`config.mk`:
```
export PLATFORM = asap7
export DESIGN_NAME = instruction_loader
export DESIGN_NICKNAME = d
export VERILOG_FILES = /design/src/rtl/instruction_loader.sv
export SDC_FILE = /design/constraint.sdc
export NUM_CORES = 1
export LEC_CHECK = 0
export ABC_AREA = 1
export BUFFER_PORTS_ARGS = -buffer_cell BUFx2_ASAP7_75t_R
export CAP_MARGIN = 20
export CORE_UTILIZATION = 30
export CORNER = BC
export DETAILED_ROUTE_END_ITERATION = 12
export GPL_TIMING_DRIVEN = 0
export PLACE_DENSITY = 0.56
export SLEW_MARGIN = 5
export SYNTH_ARGS = -nofsm -noshare
export SYNTH_HDL_FRONTEND = slang
export SYNTH_HIERARCHICAL = 1
export SYNTH_MINIMUM_KEEP_SIZE = 0
export SYNTH_SLANG_ARGS = --single-unit
```
`constraint.sdc`:
```
# times in ps, capacitances in fF
create_clock -name clk -period 545 [get_ports clk]
set_input_delay 109 -clock clk [delete_from_list [all_inputs] [get_ports clk]]
set_output_delay 109 -clock clk [all_outputs]
set_load 1 [all_outputs]
```
`src/rtl/instruction_loader.sv`:
```
// -----------------------------------------------------------------------------
// instruction_loader
//
// Purpose:
//   Write-side loader for the instruction memory. A byte stream (valid/ready)
//   carries a 16-bit little-endian word count N followed by N {lo, hi} byte
//   pairs. Each pair is packed into a 9-bit instruction {hi[0], lo[7:0]} and
//   written through a sequential write port, starting at BASE_ADDR and
//   wrapping modulo 2**ADDR_W. The core is held off while Busy is high.
//
// Parameters:
//   ADDR_W     address width, memory depth = 2**ADDR_W words (1..15)
//   INSTR_W    instruction width, must be 9
//   BASE_ADDR  first write address of every session
//
// Ports:
//   clk        in   single clock, rising edge
//   rst_n      in   asynchronous active-low reset
//   Start      in   one-cycle pulse, begins a session when not busy
//   ByteIn     in   stream byte
//   ByteValid  in   ByteIn valid
//   ByteReady  out  loader can accept; transfer on ByteValid & ByteReady
//   WrEn       out  memory write strobe, one cycle per instruction
//   WrAddr     out  memory write address
//   WrData     out  memory write data
//   Busy       out  session in progress
//   Done       out  session finished OK, held until next Start
//   Error      out  session aborted, held until next Start
//   Count      out  instructions written this session (saturates at 2**ADDR_W)
//
// Build option:
//   LOADER_CHECKSUM_EN  when defined, the session ends with one trailing byte
//                       that must equal the XOR of all instruction-pair bytes;
//                       a mismatch aborts the session with Error.
// -----------------------------------------------------------------------------

module instruction_loader #(
  parameter int ADDR_W    = 12,
  parameter int INSTR_W   = 9,
  parameter int BASE_ADDR = 0
) (
  input  logic               clk,
  input  logic               rst_n,
  input  logic               Start,
  input  logic [7:0]         ByteIn,
  input  logic               ByteValid,
  output logic               ByteReady,
  output logic               WrEn,
  output logic [ADDR_W-1:0]  WrAddr,
  output logic [INSTR_W-1:0] WrData,
  output logic               Busy,
  output logic               Done,
  output logic               Error,
  output logic [ADDR_W:0]    Count
);

  typedef enum logic [3:0] {
    ST_IDLE   = 4'd0,
    ST_HDR_LO = 4'd1,
    ST_HDR_HI = 4'd2,
    ST_INS_LO = 4'd3,
    ST_INS_HI = 4'd4,
    ST_WRITE  = 4'd5,
    ST_FIN    = 4'd6,
    ST_DONE   = 4'd7,
    ST_ERR    = 4'd8
  } state_t;

  // Largest legal word count: a session may fill the whole memory once.
  localparam logic [16:0]     MAX_N_C     = 17'd1 << ADDR_W;
  localparam logic [ADDR_W:0] COUNT_MAX_C = {1'b1, {ADDR_W{1'b0}}};
  localparam logic [ADDR_W-1:0] BASE_C    = ADDR_W'(BASE_ADDR);

  state_t               state_r;
  logic                 ready_r;
  logic                 wr_en_r;
  logic [ADDR_W-1:0]    wr_addr_r;
  logic [INSTR_W-1:0]   wr_data_r;
  logic                 busy_r;
  logic                 done_r;
  logic                 error_r;
  logic [ADDR_W:0]      count_r;
  logic [ADDR_W:0]      n_r;
  logic [7:0]           n_lo_r;
  logic [7:0]           lo_r;

  logic                 xfer_s;
  logic [15:0]          hdr_n_s;
  logic                 hdr_bad_s;
  logic [ADDR_W:0]      count_inc_s;
  logic                 last_s;

`ifdef LOADER_CHECKSUM_EN
  logic [7:0]           csum_r;

  // Running XOR fold used as the stream checksum.
  function automatic logic [7:0] xor_fold(input logic [7:0] acc, input logic [7:0] b);
    return acc ^ b;
  endfunction
`endif

  // Elaboration-time parameter checks.
  instruction_loader_cfg_check #(
    .ADDR_W  (ADDR_W),
    .INSTR_W (INSTR_W)
  ) u_cfg_check ();

  assign ByteReady = ready_r;
  assign WrEn      = wr_en_r;
  assign WrAddr    = wr_addr_r;
  assign WrData    = wr_data_r;
  assign Busy      = busy_r;
  assign Done      = done_r;
  assign Error     = error_r;
  assign Count     = count_r;

  // Handshake and header decode.
  always_comb begin
    xfer_s    = ByteValid & ready_r;
    hdr_n_s   = {ByteIn, n_lo_r};
    hdr_bad_s = 1'b0;
    if ((hdr_n_s == 16'd0) || ({1'b0, hdr_n_s} > MAX_N_C)) begin
      hdr_bad_s = 1'b1;
    end else begin
      hdr_bad_s = 1'b0;
    end
  end

  // Saturating instruction counter increment and end-of-payload detect.
  always_comb begin
    count_inc_s = count_r;
    if (count_r == COUNT_MAX_C) begin
      count_inc_s = count_r;
    end else begin
      count_inc_s = count_r + {{ADDR_W{1'b0}}, 1'b1};
    end
    last_s = (count_inc_s == n_r);
  end

  // Session FSM; all outputs are registered and set on state entry.
  always_ff @(posedge clk or negedge rst_n) begin
    if (!rst_n) begin
      state_r   <= ST_IDLE;
      ready_r   <= 1'b0;
      wr_en_r   <= 1'b0;
      wr_addr_r <= BASE_C;
      wr_data_r <= {INSTR_W{1'b0}};
      busy_r    <= 1'b0;
      done_r    <= 1'b0;
      error_r   <= 1'b0;
      count_r   <= {(ADDR_W+1){1'b0}};
      n_r       <= {(ADDR_W+1){1'b0}};
      n_lo_r    <= 8'd0;
      lo_r      <= 8'd0;
`ifdef LOADER_CHECKSUM_EN
      csum_r    <= 8'd0;
`endif
    end else begin
      // Write strobe is a single-cycle pulse unless re-armed below.
      wr_en_r <= 1'b0;
      case (state_r)
        ST_IDLE, ST_DONE, ST_ERR: begin
          if (Start) begin
            state_r   <= ST_HDR_LO;
            ready_r   <= 1'b1;
            busy_r    <= 1'b1;
            done_r    <= 1'b0;
            error_r   <= 1'b0;
            count_r   <= {(ADDR_W+1){1'b0}};
            wr_addr_r <= BASE_C;
`ifdef LOADER_CHECKSUM_EN
            csum_r    <= 8'd0;
`endif
          end
        end
        ST_HDR_LO: begin
          if (xfer_s) begin
            n_lo_r  <= ByteIn;
            state_r <= ST_HDR_HI;
          end
        end
        ST_HDR_HI: begin
          if (xfer_s) begin
            if (hdr_bad_s) begin
              state_r <= ST_ERR;
              ready_r <= 1'b0;
              busy_r  <= 1'b0;
              error_r <= 1'b1;
            end else begin
              // N <= 2**ADDR_W, so it fits in ADDR_W+1 bits.
              n_r     <= hdr_n_s[ADDR_W:0];
              state_r <= ST_INS_LO;
            end
          end
        end
        ST_INS_LO: begin
          if (xfer_s) begin
            lo_r    <= ByteIn;
            state_r <= ST_INS_HI;
`ifdef LOADER_CHECKSUM_EN
            csum_r  <= xor_fold(csum_r, ByteIn);
`endif
          end
        end
        ST_INS_HI: begin
          if (xfer_s) begin
`ifdef LOADER_CHECKSUM_EN
            csum_r <= xor_fold(csum_r, ByteIn);
`endif
            if (ByteIn[7:1] != 7'd0) begin
              // Malformed high byte: abort without writing this pair.
              state_r <= ST_ERR;
              ready_r <= 1'b0;
              busy_r  <= 1'b0;
              error_r <= 1'b1;
            end else begin
              wr_data_r <= {ByteIn[0], lo_r};
              wr_en_r   <= 1'b1;
              ready_r   <= 1'b0;
              state_r   <= ST_WRITE;
            end
          end
        end
        ST_WRITE: begin
          // WrEn is high during this cycle; advance address after it.
          wr_addr_r <= wr_addr_r + {{(ADDR_W-1){1'b0}}, 1'b1};
          count_r   <= count_inc_s;
          if (last_s) begin
            state_r <= ST_FIN;
`ifdef LOADER_CHECKSUM_EN
            ready_r <= 1'b1;
`else
            ready_r <= 1'b0;
`endif
          end else begin
            state_r <= ST_INS_LO;
            ready_r <= 1'b1;
          end
        end
        ST_FIN: begin
`ifdef LOADER_CHECKSUM_EN
          if (xfer_s) begin
            ready_r <= 1'b0;
            busy_r  <= 1'b0;
            if (ByteIn == csum_r) begin
              state_r <= ST_DONE;
              done_r  <= 1'b1;
            end else begin
              state_r <= ST_ERR;
              error_r <= 1'b1;
            end
          end
`else
          state_r <= ST_DONE;
          ready_r <= 1'b0;
          busy_r  <= 1'b0;
          done_r  <= 1'b1;
`endif
        end
        default: begin
          // Unreachable encoding: park safely in the error state.
          state_r <= ST_ERR;
          ready_r <= 1'b0;
          busy_r  <= 1'b0;
          done_r  <= 1'b0;
          error_r <= 1'b1;
        end
      endcase
    end
  end

endmodule

// -----------------------------------------------------------------------------
// instruction_loader_cfg_check
//
// Purpose:
//   Elaboration-time checks of the loader parameters. No ports.
// -----------------------------------------------------------------------------
module instruction_loader_cfg_check #(
  parameter int ADDR_W  = 12,
  parameter int INSTR_W = 9
) ();

  if (INSTR_W != 9) begin : g_bad_instr_w
    $error("instruction_loader: INSTR_W must be 9");
  end

  if ((ADDR_W < 1) || (ADDR_W > 15)) begin : g_bad_addr_w
    $error("instruction_loader: ADDR_W must be in 1..15");
  end

endmodule

```
* Word-level counts from Yosys, hierarchy flattened
Cells that the tools add are included.
** Storage, ports and cells
- Register bits after elaboration :: 72
- Word-level logic and storage cells :: 93
** Cells by class
- Add/sub/neg operators :: 2
- $lt $le $gt $ge :: 1
- Equal/unequal tests :: 17
- Multiplexer cells :: 34
- Bitwise gates (word level) :: 7
- Reduce and logical (&&, ||, !) cells :: 20
** Operators by type and width (number)
- 4-bit 2-to-1 mux :: 7
- 4-bit one-hot mux with 7 select lines :: 1
- 13-bit 2-to-1 mux :: 2
- 13-bit one-hot mux with 2 select lines :: 1
- 12-bit one-hot mux with 2 select lines :: 1
- 4-bit by 3-bit == test with 1-bit output (second input constant) :: 4
- 16-bit by 13-bit greater-than comparator with 1-bit output (second input constant) :: 1
- 16-bit logical NOT :: 1
- 1-bit 2-to-1 mux :: 16
- 2-bit inequality test (second input constant) :: 7
- 13-bit by 1-bit adder with 13-bit output (second input constant) :: 1
- 13-bit == test :: 1
- 13-bit == test (second input constant) :: 1
- 12-bit by 1-bit adder with 12-bit output (second input constant) :: 1
- 12-bit 2-to-1 mux :: 1
- 6-bit AND reduction :: 2
- 5-bit AND reduction :: 2
- 4-bit by 2-bit == test with 1-bit output (second input constant) :: 2
- 1-bit one-hot mux with 4 select lines :: 2
- 2-bit AND reduction :: 4
- 7-bit nonzero test :: 1
- 1-bit inverter :: 6
- 3-bit AND reduction :: 2
- 3-bit OR reduction :: 2
- 12 further kinds :: 12

* Longest topological paths before layout
Gate-level depths: netlist of the first run.
- Depth after elaboration :: 6
- Depth in mapped cells :: 12
- Gate-level depth less buffers :: 12

* Worst setup path after synthesis of the first run
Ideal clock, no wire load.
- Path kind :: input port to flip-flop
- From :: input port ByteIn[1]
- To :: register n_r[10]
- Setup time :: 14.7 ps
- Arrival :: 258.8 ps
- Data required time :: 530.3 ps
- Slack :: 271.6 ps
- Stages :: 10
- Buffers on the path :: 1
- Path through :: INVx1 -> AND3x1 -> NAND3x1 -> XOR2x2 -> NAND2x1 -> NOR2x2 -> NAND2x1 -> BUFx3 -> NAND2x1 -> OA21x2
** Between the ends
- Cells in the longest elaborated chain, start to end :: 5
- Elaborated cells between the ends (all ways) :: 6
** RTL lines
- start, declared :: line 45 : input logic [7:0] ByteIn,
- 16-bit by 13-bit greater-than comparator with 1-bit output / 16-bit logical NOT (equally long branches) :: line 122 : if ((hdr_n_s == 16'd0) || ({1'b0, hdr_n_s} > MAX_N_C)) begin
- 1-bit logical OR (*) :: line 122
- 1-bit 2-to-1 mux (*) :: line 122
- 1-bit inverter (no source line) (*)
- 3-bit AND reduction (no source line) (*)
- end signal, assigned :: line 152 : n_r <= {(ADDR_W+1){1'b0}};
- end signal, assigned :: line 191 : n_r <= hdr_n_s[ADDR_W:0];
- end, declared :: line 83 : logic [ADDR_W:0] n_r;
Mark *: on every way between the ends. The rest lies on a longest branch, timed or not.
A chain may end at the register's enable or synchronous reset.

* Final worst setup path of the first run
- From :: register count_r[11], in the netlist Count[11]
- To :: output port Count[11]
** RTL lines
- start, declared :: line 82 : logic [ADDR_W:0] count_r;
- start signal, assigned :: line 151 : count_r <= {(ADDR_W+1){1'b0}};
- start signal, assigned :: line 169 : count_r <= {(ADDR_W+1){1'b0}};
- start signal, assigned :: line 227 : count_r <= count_inc_s;
- end, declared :: line 54 : output logic [ADDR_W:0] Count
No word-level cell between the ends.

==> impl_metrics.env, run 1 <==
export IMPL_final_cell_area_um2=72.7
export IMPL_total_power_uw=730
export IMPL_clkPwrFrac=0.235
export IMPL_crit_chain="INVx1 > BUFx2"
export IMPL_hold_depth=1
export IMPL_dpl_cell_area_um2=69.8
export IMPL_num_vias=4028
export IMPL_crit_type="reg2out"
export IMPL_cts_buffers=9
export IMPL_grt_max_degree=73
export IMPL_n_antenna_cell=0
export IMPL_required_ps=436
export IMPL_routed_wl_mm=1.18
export IMPL_wl_per_cell_um=1.73
export IMPL_ff2ff_path_depth=12
export IMPL_clk_latency_ps=48
export IMPL_pwr_share_comb=0.399
export IMPL_hpwl_um=902
export IMPL_hold_path_endpoint="n_r[7]"
export IMPL_synthArstFlopShare=1.00
export IMPL_grt_use_total=0.0572
export IMPL_vias_per_cell=5.91
export IMPL_cts_hold_buf=0
export IMPL_h_tree_depth=3
export IMPL_ios=51
export IMPL_setup_tns_ps=0
export IMPL_power_density_nw_per_um2=10000
export IMPL_status="completed"
export IMPL_p_switching_uw=278
export IMPL_fp_dieW_um=16.1
export IMPL_instances_no_fill=681
export IMPL_postCtsSetupBuffers=0
export IMPL_min_period_over_period=0.479
export IMPL_syn2layout_area_growth_pct=21.0
export IMPL_place_gp_congestion=0.551
export IMPL_finalClockSkew_ps=2.80
export IMPL_worstHoldPathType="reg2reg"
export IMPL_worst_path_buf_inv=2
export IMPL_final_setup_worst_slack_ps=284
export IMPL_setup_viol=0
export IMPL_critPathMaxStageDelay_ps=59
export IMPL_die_y_um=16.1
export IMPL_hold_viol=0
export IMPL_fin_util=0.367
export IMPL_crit_path_end_kind="primary output"
export IMPL_rsz0062_at_grt="false"
export IMPL_io_buffers=50
export IMPL_drt_iter0_drc=107
export IMPL_syn_inst=438
export IMPL_start_kind="flip-flop"
export IMPL_critPathMaxFanout=4
export IMPL_cp_top_family="flip-flops"
export IMPL_p_int_uw=452
export IMPL_r2r_start="Count[0]"
export IMPL_r2r_slack_ps=292
export IMPL_drc=0
export IMPL_nNetsFinal=584
export IMPL_drv_cap=0
export IMPL_cts_tree="done"
export IMPL_grt_pass1_wl_mm=1.93
export IMPL_max_slew_margin=0.839
export IMPL_drv_slew=0
export IMPL_core_area_um2=198
export IMPL_overflow=0
export IMPL_cts_sinks=72
export IMPL_die_area_um2=261
export IMPL_dr_pass1_iters=4
export IMPL_cp_slowest_cell="DFFASRHQNx1"
export IMPL_r2r_end="state_r[0]"
export IMPL_fmax_mhz=3830
export IMPL_switching_share=0.381
export IMPL_synth_seq_cells=72
export IMPL_tightest_slew_ps=51.7
export IMPL_peakVddDrop_mv=2.61
export IMPL_ys_flop_type="DFFASRHQNx1"
export IMPL_synth_seq_area_share=0.455
export IMPL_arrival_ps=152
export IMPL_ctsResizeCount=0
export IMPL_ys_warn_count=32
export IMPL_pwr_share_seq=0.366
export IMPL_p_leak_nw=37.3
export IMPL_drive_above_1_share=0.243
export IMPL_start_util=0.303
export IMPL_hp_start="n_lo_r[7]"
export IMPL_root_buffer="BUFx4"
export IMPL_whs_ps=42.0
export IMPL_antenna_left=0
export IMPL_clk_pin_slew_ps=17
export IMPL_num_rows=52
export IMPL_syn_area_per_cell_um2=0.137
export IMPL_clock_path_buffers=2
export IMPL_pre_cts_ws_ps=241
export IMPL_synthDistinctLibCells=28
export IMPL_placed_cells=663
export IMPL_period_minus_slack_ps=261
export IMPL_grt_pass1_vias=3964
export IMPL_syn_area_um2=60.0
[state kept, by name, summed over array words and instances (netlist names)]
| signal | cells |
|---|---|
| Done | 1 |
| WrEn | 1 |
| ByteReady | 1 |
| Error | 1 |
| n_r | 13 |
| n_lo_r | 8 |
| Count | 13 |
| WrData | 9 |
| WrAddr | 12 |
| Busy | 1 |
| state_r | 4 |
| lo_r | 8 |
[cell families (layout without fill, tap and decap cells)]
group / after synthesis / after routing / synth area share
xor+xnor: 17 / 17 / 0.0457
flops: 72 / 72 / 0.455
other cells: 1 / 72 / 0.000729
compound gates: 92 / 92 / 0.161
buf+inv: 91 / 159 / 0.0741
simple gates: 165 / 165 / 0.264
[worst max-delay path by stage]
stage	start	to	slack, ps	cells after the start
6_report	Count[11]	Count[11]	284	2
5_1_grt	Count[11]	Count[11]	277	2
4_1_cts	Count[11]	Count[11]	281	2
3_5_place_dp	ByteIn[0]	n_r[10]	241	11
3_3_place_gp	ByteIn[0]	n_r[10]	243	11
2_1_floorplan	ByteIn[1]	n_r[10]	272	10
[final cells by class]
class | count | area (µm²)
fill | 1002 | 125
multi-input combinational | 274 | 28.2
sequential | 72 | 27.3
timing repair buffer | 52 | 4.29
inverter | 78 | 3.48
tie | 72 | 3.15
tap | 104 | 3.03
clock buffer | 14 | 2.03
buffer | 13 | 0.962
clock inverter | 2 | 0.175
[routing by layer]
metal / GRT usage / share of wire / routed length (µm) / vias to the layer above
M7: 0 / 0 / 0 / -
M5: 0.0118 / 0.016 / 19 / 0
M2: 0.129 / 0.43 / 501 / 2242
M4: 0.0257 / 0.073 / 86 / 26
M1: - / - / - / 1596
M6: 0 / 0 / 0 / 0
M3: 0.113 / 0.48 / 569 / 164
[synthesized netlist by cell type, types with 4 or more instances]
cell type | number | area, µm²
INVx2 | 5 | 0.292
AND3x1 | 22 | 1.92
DFFASRHQNx1 | 72 | 27.3
OA21x2 | 14 | 1.43
BUFx2 | 12 | 0.875
NOR2x2 | 7 | 1.02
AO32x1 | 18 | 2.10
XOR2x2 | 16 | 2.57
INVx1 | 73 | 3.19
AO21x1 | 35 | 3.06
OAI21x1 | 12 | 1.40
AND2x2 | 13 | 1.14
AOI21x1 | 9 | 1.05
NAND2x1 | 44 | 3.85
NOR2x1 | 59 | 5.16
AND4x1 | 4 | 0.408
NAND3x1 | 8 | 1.28
[power by group through the flow]
stage | clock [mW] | sequential (mW) | combinational (mW)
floorplan | 0 | 0.266 | 0.247
CTS | 0.174 | 0.269 | 0.291
global placement | 0 | 0.272 | 0.288
detailed placement | 0 | 0.273 | 0.290
global route | 0.180 | 0.271 | 0.307
finish | 0.171 | 0.267 | 0.291
[placed cells by master (no fill, tap or decap), drive strengths merged]
| cell type | Yosys | final |
|---|---|---|
| INV | 78 | 80 |
| XOR2 | 17 | 17 |
| AND2 | 13 | 13 |
| OR3 | 1 | 1 |
| DFFASRHQN | 72 | 72 |
| AO21 | 35 | 35 |
| AOI211 | 1 | 1 |
| AOI22 | 2 | 2 |
| NAND3 | 8 | 8 |
| OAI21 | 12 | 12 |
| NAND2 | 46 | 46 |
| OA21 | 14 | 14 |
| AOI21 | 9 | 9 |
| AO32 | 18 | 18 |
| NOR2 | 66 | 66 |
| OA22 | 1 | 1 |
| AND3 | 23 | 23 |
| TIEHI | 1 | 72 |
| BUF | 13 | 79 |
| NOR3 | 3 | 3 |
| AND4 | 4 | 4 |
| OR4 | 1 | 1 |
Power figures use the tool's default switching activity.
==> run 2, diff against run 1 <==
ABC_AREA = 0   (was 1)
PLACE_DENSITY = 0.58   (was 0.56)
clock period = 230 ps   (was 545 ps; I/O delays follow)
==> impl_metrics.env, run 2 <==
export IMPL_clock_path_buffers=2
export IMPL_min_period_over_period=1.15
export IMPL_fp_dieW_um=16.9
export IMPL_arrival_ps=309
export IMPL_routed_wl_mm=1.51
export IMPL_ys_top_cells_by_area="DFFASRHQNx1 (41%), AO21x1 (6.8%), OA21x2 (5.2%), AND3x1 (5.0%), NAND2x1 (4.7%)"
export IMPL_drc=0
export IMPL_die_y_um=16.9
export IMPL_synth_top_area_share=0.409
export IMPL_final_setup_worst_slack_ps=-33.8
export IMPL_total_power_mw=1.90
export IMPL_num_vias=5165
export IMPL_tightest_slew_ps=126
export IMPL_crit_start="Count[1]"
export IMPL_start_util=0.308
export IMPL_drt_iter0_drc=105
export IMPL_finalClockSkew_ps=3.19
export IMPL_setup_viol=3
export IMPL_r2r_end="state_r[0]"
export IMPL_crit_type="reg2reg"
export IMPL_h_tree_depth=3
export IMPL_synthArstFlopShare=1.00
export IMPL_synth_most_common_cell="DFFASRHQNx1"
export IMPL_r2r_slack_ps=-34
export IMPL_yosysTopAreaCell="DFFASRHQNx1"
export IMPL_hp_start="ByteIn[7]"
export IMPL_cts_sinks=72
export IMPL_syn_area_per_cell_um2=0.133
export IMPL_ys_warn_count=32
export IMPL_synth_seq_area_share=0.409
export IMPL_syn_inst=503
export IMPL_vias_per_cell=6.69
export IMPL_syn2layout_area_growth_pct=23.1
export IMPL_critPathMaxFanout=6
export IMPL_period_minus_slack_ps=264
export IMPL_synth_seq_cells=72
export IMPL_dr_pass1_iters=4
export IMPL_clk_latency_ps=48
export IMPL_dr_wl_m4_um=141
export IMPL_grt_pass1_wl_mm=2.37
export IMPL_ios=51
export IMPL_synthDistinctLibCells=37
export IMPL_clk_pin_slew_ps=19
export IMPL_fmax_mhz=3790
export IMPL_drv_cap=0
export IMPL_die_area_um2=286
export IMPL_hold_viol=0
export IMPL_required_ps=275
export IMPL_wl_m2_um=603
export IMPL_rsz0062_at_grt="true"
export IMPL_grt_use_total=0.0645
export IMPL_final_cell_mix="DFFASRHQNx1 (72), TIEHIx1 (72), BUFx2 (69), INVx1 (60), AO21x1 (50)"
export IMPL_wl_per_cell_um=1.95
export IMPL_core_area_um2=217
export IMPL_root_buffer="BUFx4"
export IMPL_crit_path_end_kind="flip-flop"
export IMPL_overflow=0
export IMPL_status="finished, violations left"
export IMPL_p_leak_nw=49.2
export IMPL_num_rows=54
export IMPL_start_kind="flip-flop"
export IMPL_ff2ff_path_depth=9
export IMPL_peakVddDrop_mv=6.46
export IMPL_hpwl_mm=1.09
export IMPL_drive_above_1_share=0.330
export IMPL_power_density_nw_per_um2=23200
export IMPL_io_buffers=50
export IMPL_place_gp_congestion=0.578
export IMPL_grt_max_degree=73
export IMPL_fillers=1101
export IMPL_max_slew_margin=0.607
export IMPL_nNetsFinal=671
export IMPL_grt_pass1_vias=4702
export IMPL_hold_depth=2
export IMPL_m3_length_um=731
export IMPL_cts_buffers=9
export IMPL_antenna_left=0
export IMPL_syn_area_um2=66.7
export IMPL_violations="setup timing"
export IMPL_cts_hold_buf=0
export IMPL_drv_slew=0
export IMPL_n_antenna_cell=0
export IMPL_hold_path_endpoint="lo_r[7]"
export IMPL_setup_tns_ps=-82.6
export IMPL_worstHoldPathType="in2reg"
export IMPL_cts_tree="done"
export IMPL_ys_flop_type="DFFASRHQNx1"
export IMPL_r2r_start="Count[1]"
export IMPL_synth_common_cells="DFFASRHQNx1 (72), INVx1 (62), AO21x1 (52)"
run 2: cell count changes in the layout (fill, tap and decap cells not counted), moves of 10 or more:
cell	delta
AND3x1	+16
AO21x1	+15
AO32x1	-10
BUFx3	+25
BUFx6f	+10
INVx1	-13
NOR2x1	-33
OA21x2	+20
OR3x1	+20
OR4x1	+15
run 2: worst max path at each step:
| stage | end | slack [ps] |
|---|---|---|
| after floorplan | state_r[0] | -20 |
| after global placement | state_r[0] | -34 |
| after detailed placement | state_r[0] | -35 |
| after CTS | state_r[0] | -31 |
| after global routing | state_r[0] | -36 |
| final | state_r[0] | -34 |
run 2: layout make-up:
type / count / area [µm²] / area share
Inverter: 62 / 2.74 / 0.0334
Tap cell: 108 / 3.15 / 0.0384
Buffer: 32 / 3.09 / 0.0377
Clock buffer: 11 / 1.33 / 0.0162
Clock inverter: 5 / 0.656 / 0.00799
Sequential cell: 72 / 27.3 / 0.333
Tie cell: 72 / 3.15 / 0.0384
Multi-Input combinational cell: 335 / 34.6 / 0.421
Timing Repair Buffer: 75 / 6.11 / 0.0744
run 2: kinds of logic (layout without fill, tap and decap cells):
kind of cell	after synthesis	in the layout	share of synthesized area
AO/OA/AOI/OAI	128	128	0.202
XOR/XNOR	17	17	0.0411
buffers and inverters	95	185	0.0827
flip-flops	72	72	0.409
AND/OR/NAND/NOR	190	190	0.264
other	1	72	0.000656
run 2: metal layers:
metal	part of all wire	track usage
M3	0.49	0.126
M2	0.40	0.153
M6	0	0
M5	0.018	0.0123
M4	0.094	0.0243
M7	0	0
run 2: power breakdown:
part | switching [mW] | internal, mW
clock | 0.188 | 0.157
sequential | 0.0864 | 0.523
combinational | 0.454 | 0.492
total | 0.728 | 1.17
run 2: what timing repair did:
action,CTS,global route
gates resized for setup,13,10
endpoints found under the hold margin,0,0
setup buffers,8,16
gates cloned,0,0
setup endpoints to repair,38,23
pin swaps,7,10
run 2: stage by stage:
stage / std cells / hold slack, ps / utilization / area [µm²] / setup slack, ps
floorplan: 574 / 29.1 / - / 70.0 / -19.6
global placement: 732 / 42.1 / 0.355 / 76.8 / -33.8
detailed placement: 732 / 42.7 / 0.355 / 76.8 / -35.1
CTS: 755 / 13.4 / 0.369 / 79.9 / -30.6
global route: 772 / 11.7 / 0.379 / 82.1 / -36.0
finish: 772 / 15.2 / 0.379 / 82.1 / -33.8
run 2: critical path: stages, from the launching register on:
cell and delay (ps):
DFFASRHQNx1 45, BUFx6f 17, OR4x1 30, BUFx6f 17, OR4x2 40, BUFx3 19
XNOR2x1 14, OR5x1 38, OR4x1 26, AND3x2 13
==> run 3, diff against run 2 <==
CORE_ASPECT_RATIO = 1.4   (was not set)
==> impl_metrics.env, run 3 (synthesized netlist as in run 2, its figures left out) <==
export IMPL_arrival_ps=295
export IMPL_place_gp_congestion=0.535
export IMPL_cts_tree="done"
export IMPL_dr_pass1_iters=4
export IMPL_fin_util=0.378
export IMPL_grt_pass1_wl_mm=2.40
export IMPL_drive_above_1_share=0.334
export IMPL_h_tree_depth=3
export IMPL_crit_top_cell="OR4x1"
export IMPL_status="finished, violations left"
export IMPL_clk_pin_slew_ps=18
export IMPL_grt_pass1_vias=4750
export IMPL_max_slew_margin=0.827
export IMPL_drt_iter0_drc=131
export IMPL_antenna_left=0
export IMPL_finalClockSkew_ps=2.58
export IMPL_dr_wl_m4_um=105
export IMPL_worstHoldPathType="in2async"
export IMPL_period_minus_slack_ps=250
export IMPL_setup_tns_ps=-57.9
export IMPL_cts_sinks=72
export IMPL_io_buffers=50
export IMPL_wl_m2_um=559
export IMPL_start_kind="flip-flop"
export IMPL_power_density_nw_per_um2=23500
export IMPL_final_cell_mix="DFFASRHQNx1 (72), TIEHIx1 (72), BUFx2 (70), INVx1 (59), AO21x1 (50)"
export IMPL_start_util=0.303
export IMPL_crit_path_end_kind="flip-flop"
export IMPL_critPathMaxFanout=7
export IMPL_drc=0
export IMPL_required_ps=275
export IMPL_m3_length_um=834
export IMPL_core_area_um2=220
export IMPL_cp_slowest_cell="DFFASRHQNx1"
export IMPL_drv_slew=0
export IMPL_hpwl_mm=1.12
export IMPL_die_y_um=19.6
export IMPL_final_setup_worst_slack_ps=-20.4
export IMPL_whs_ps=4.68
export IMPL_crit_chain="OR4x1 > BUFx6f > OR4x2 > NOR2x2 > XNOR2x2 > OR4x1 > OR4x1 > AND3x2"
export IMPL_p_leak_nw=49.7
export IMPL_dpl_cell_area_um2=77.4
export IMPL_clk_latency_ps=48
export IMPL_num_vias=5192
export IMPL_wl_per_cell_um=1.93
export IMPL_cp_top_family="simple AND/OR/NAND/NOR gates"
export IMPL_overflow=0
export IMPL_die_area_um2=287
export IMPL_fp_dieW_um=14.6
export IMPL_root_buffer="BUFx4"
export IMPL_nNetsFinal=672
export IMPL_min_period_over_period=1.09
export IMPL_peakVddDrop_mv=5.64
export IMPL_clock_path_buffers=2
export IMPL_fmax_mhz=3990
export IMPL_drv_cap=0
export IMPL_hold_viol=0
export IMPL_vias_per_cell=6.53
export IMPL_rsz0062_at_grt="true"
export IMPL_routed_wl_mm=1.53
export IMPL_crit_type="reg2reg"
export IMPL_syn2layout_area_growth_pct=24.8
export IMPL_cts_buffers=9
export IMPL_tightest_slew_ps=55.5
export IMPL_n_antenna_cell=0
export IMPL_num_rows=65
export IMPL_final_cell_area_um2=83.2
export IMPL_grt_use_total=0.0654
export IMPL_critPathMaxStageDelay_ps=50
export IMPL_grt_max_degree=73
export IMPL_worst_path_buf_inv=1
export IMPL_ios=51
export IMPL_r2r_slack_ps=-20
export IMPL_fillers=1122
export IMPL_violations="setup timing"
export IMPL_setup_viol=3
run 3: cell count changes in the layout (fill, tap and decap cells not counted), sizes merged:
cell,delta
CKINVDC,-1
INV,-4
BUF,+6
run 3: layer usage:
metal	GRT usage	up-vias	part of all wire
M1	-	1962	-
M2	0.136	2942	0.36
M3	0.145	252	0.54
M4	0.0175	36	0.068
M5	0.0176	0	0.022
M6	0	0	0
M7	0	-	0
run 3: worst paths after layout:
kind                            cells after the start         end  startpoint
worst min-delay path                                2   WrData[6]       rst_n
worst min register to register                      1      n_r[5]      n_r[5]
worst max-delay path                                8  state_r[0]    Count[3]
max in group asynchronous                           3   WrAddr[1]       rst_n
min in group clk                                    2     lo_r[5]   ByteIn[5]
worst max register to register                      8  state_r[0]    Count[3]
run 3: repair_timing:
item	4_1_cts	5_1_grt
endpoints found under the setup margin	38	28
gates cloned	0	2
pin swaps	5	10
hold buffers	0	0
resized for setup	13	15
setup buffers	14	14
run 3: stage by stage:
stage	power (mW)	std cells	setup WS, ps
final	1.95	795	-20.4
after global routing	2.01	795	-25.1
after detailed placement	1.48	754	-35.5
after global placement	1.47	754	-35.8
after CTS	1.92	783	-30.2
after floorplan	1.35	574	-19.6
run 3: final cells by class:
cell class                      instances  area, µm²  area share
Multi-Input combinational cell        335       34.7       0.417
Sequential cell                        72       27.3       0.328
Timing Repair Buffer                   82       6.93      0.0833
Tap cell                              130       3.79      0.0456
Tie cell                               72       3.15      0.0379
Inverter                               62       2.76      0.0331
Buffer                                 26       2.33      0.0280
Clock buffer                           16       2.22      0.0266
run 3: where the power goes:
group,internal [mW],switching (mW)
sequential,0.523,0.0861
combinational,0.475,0.450
clock,0.244,0.172
run 3: worst reg2reg max path, delay by kind of cell (launching register included):
family / cells / stage delay [ps]
AND/OR/NAND/NOR: 6 / 155
XOR/XNOR: 1 / 26
buffers and inverters: 1 / 16
flip-flops: 1 / 50
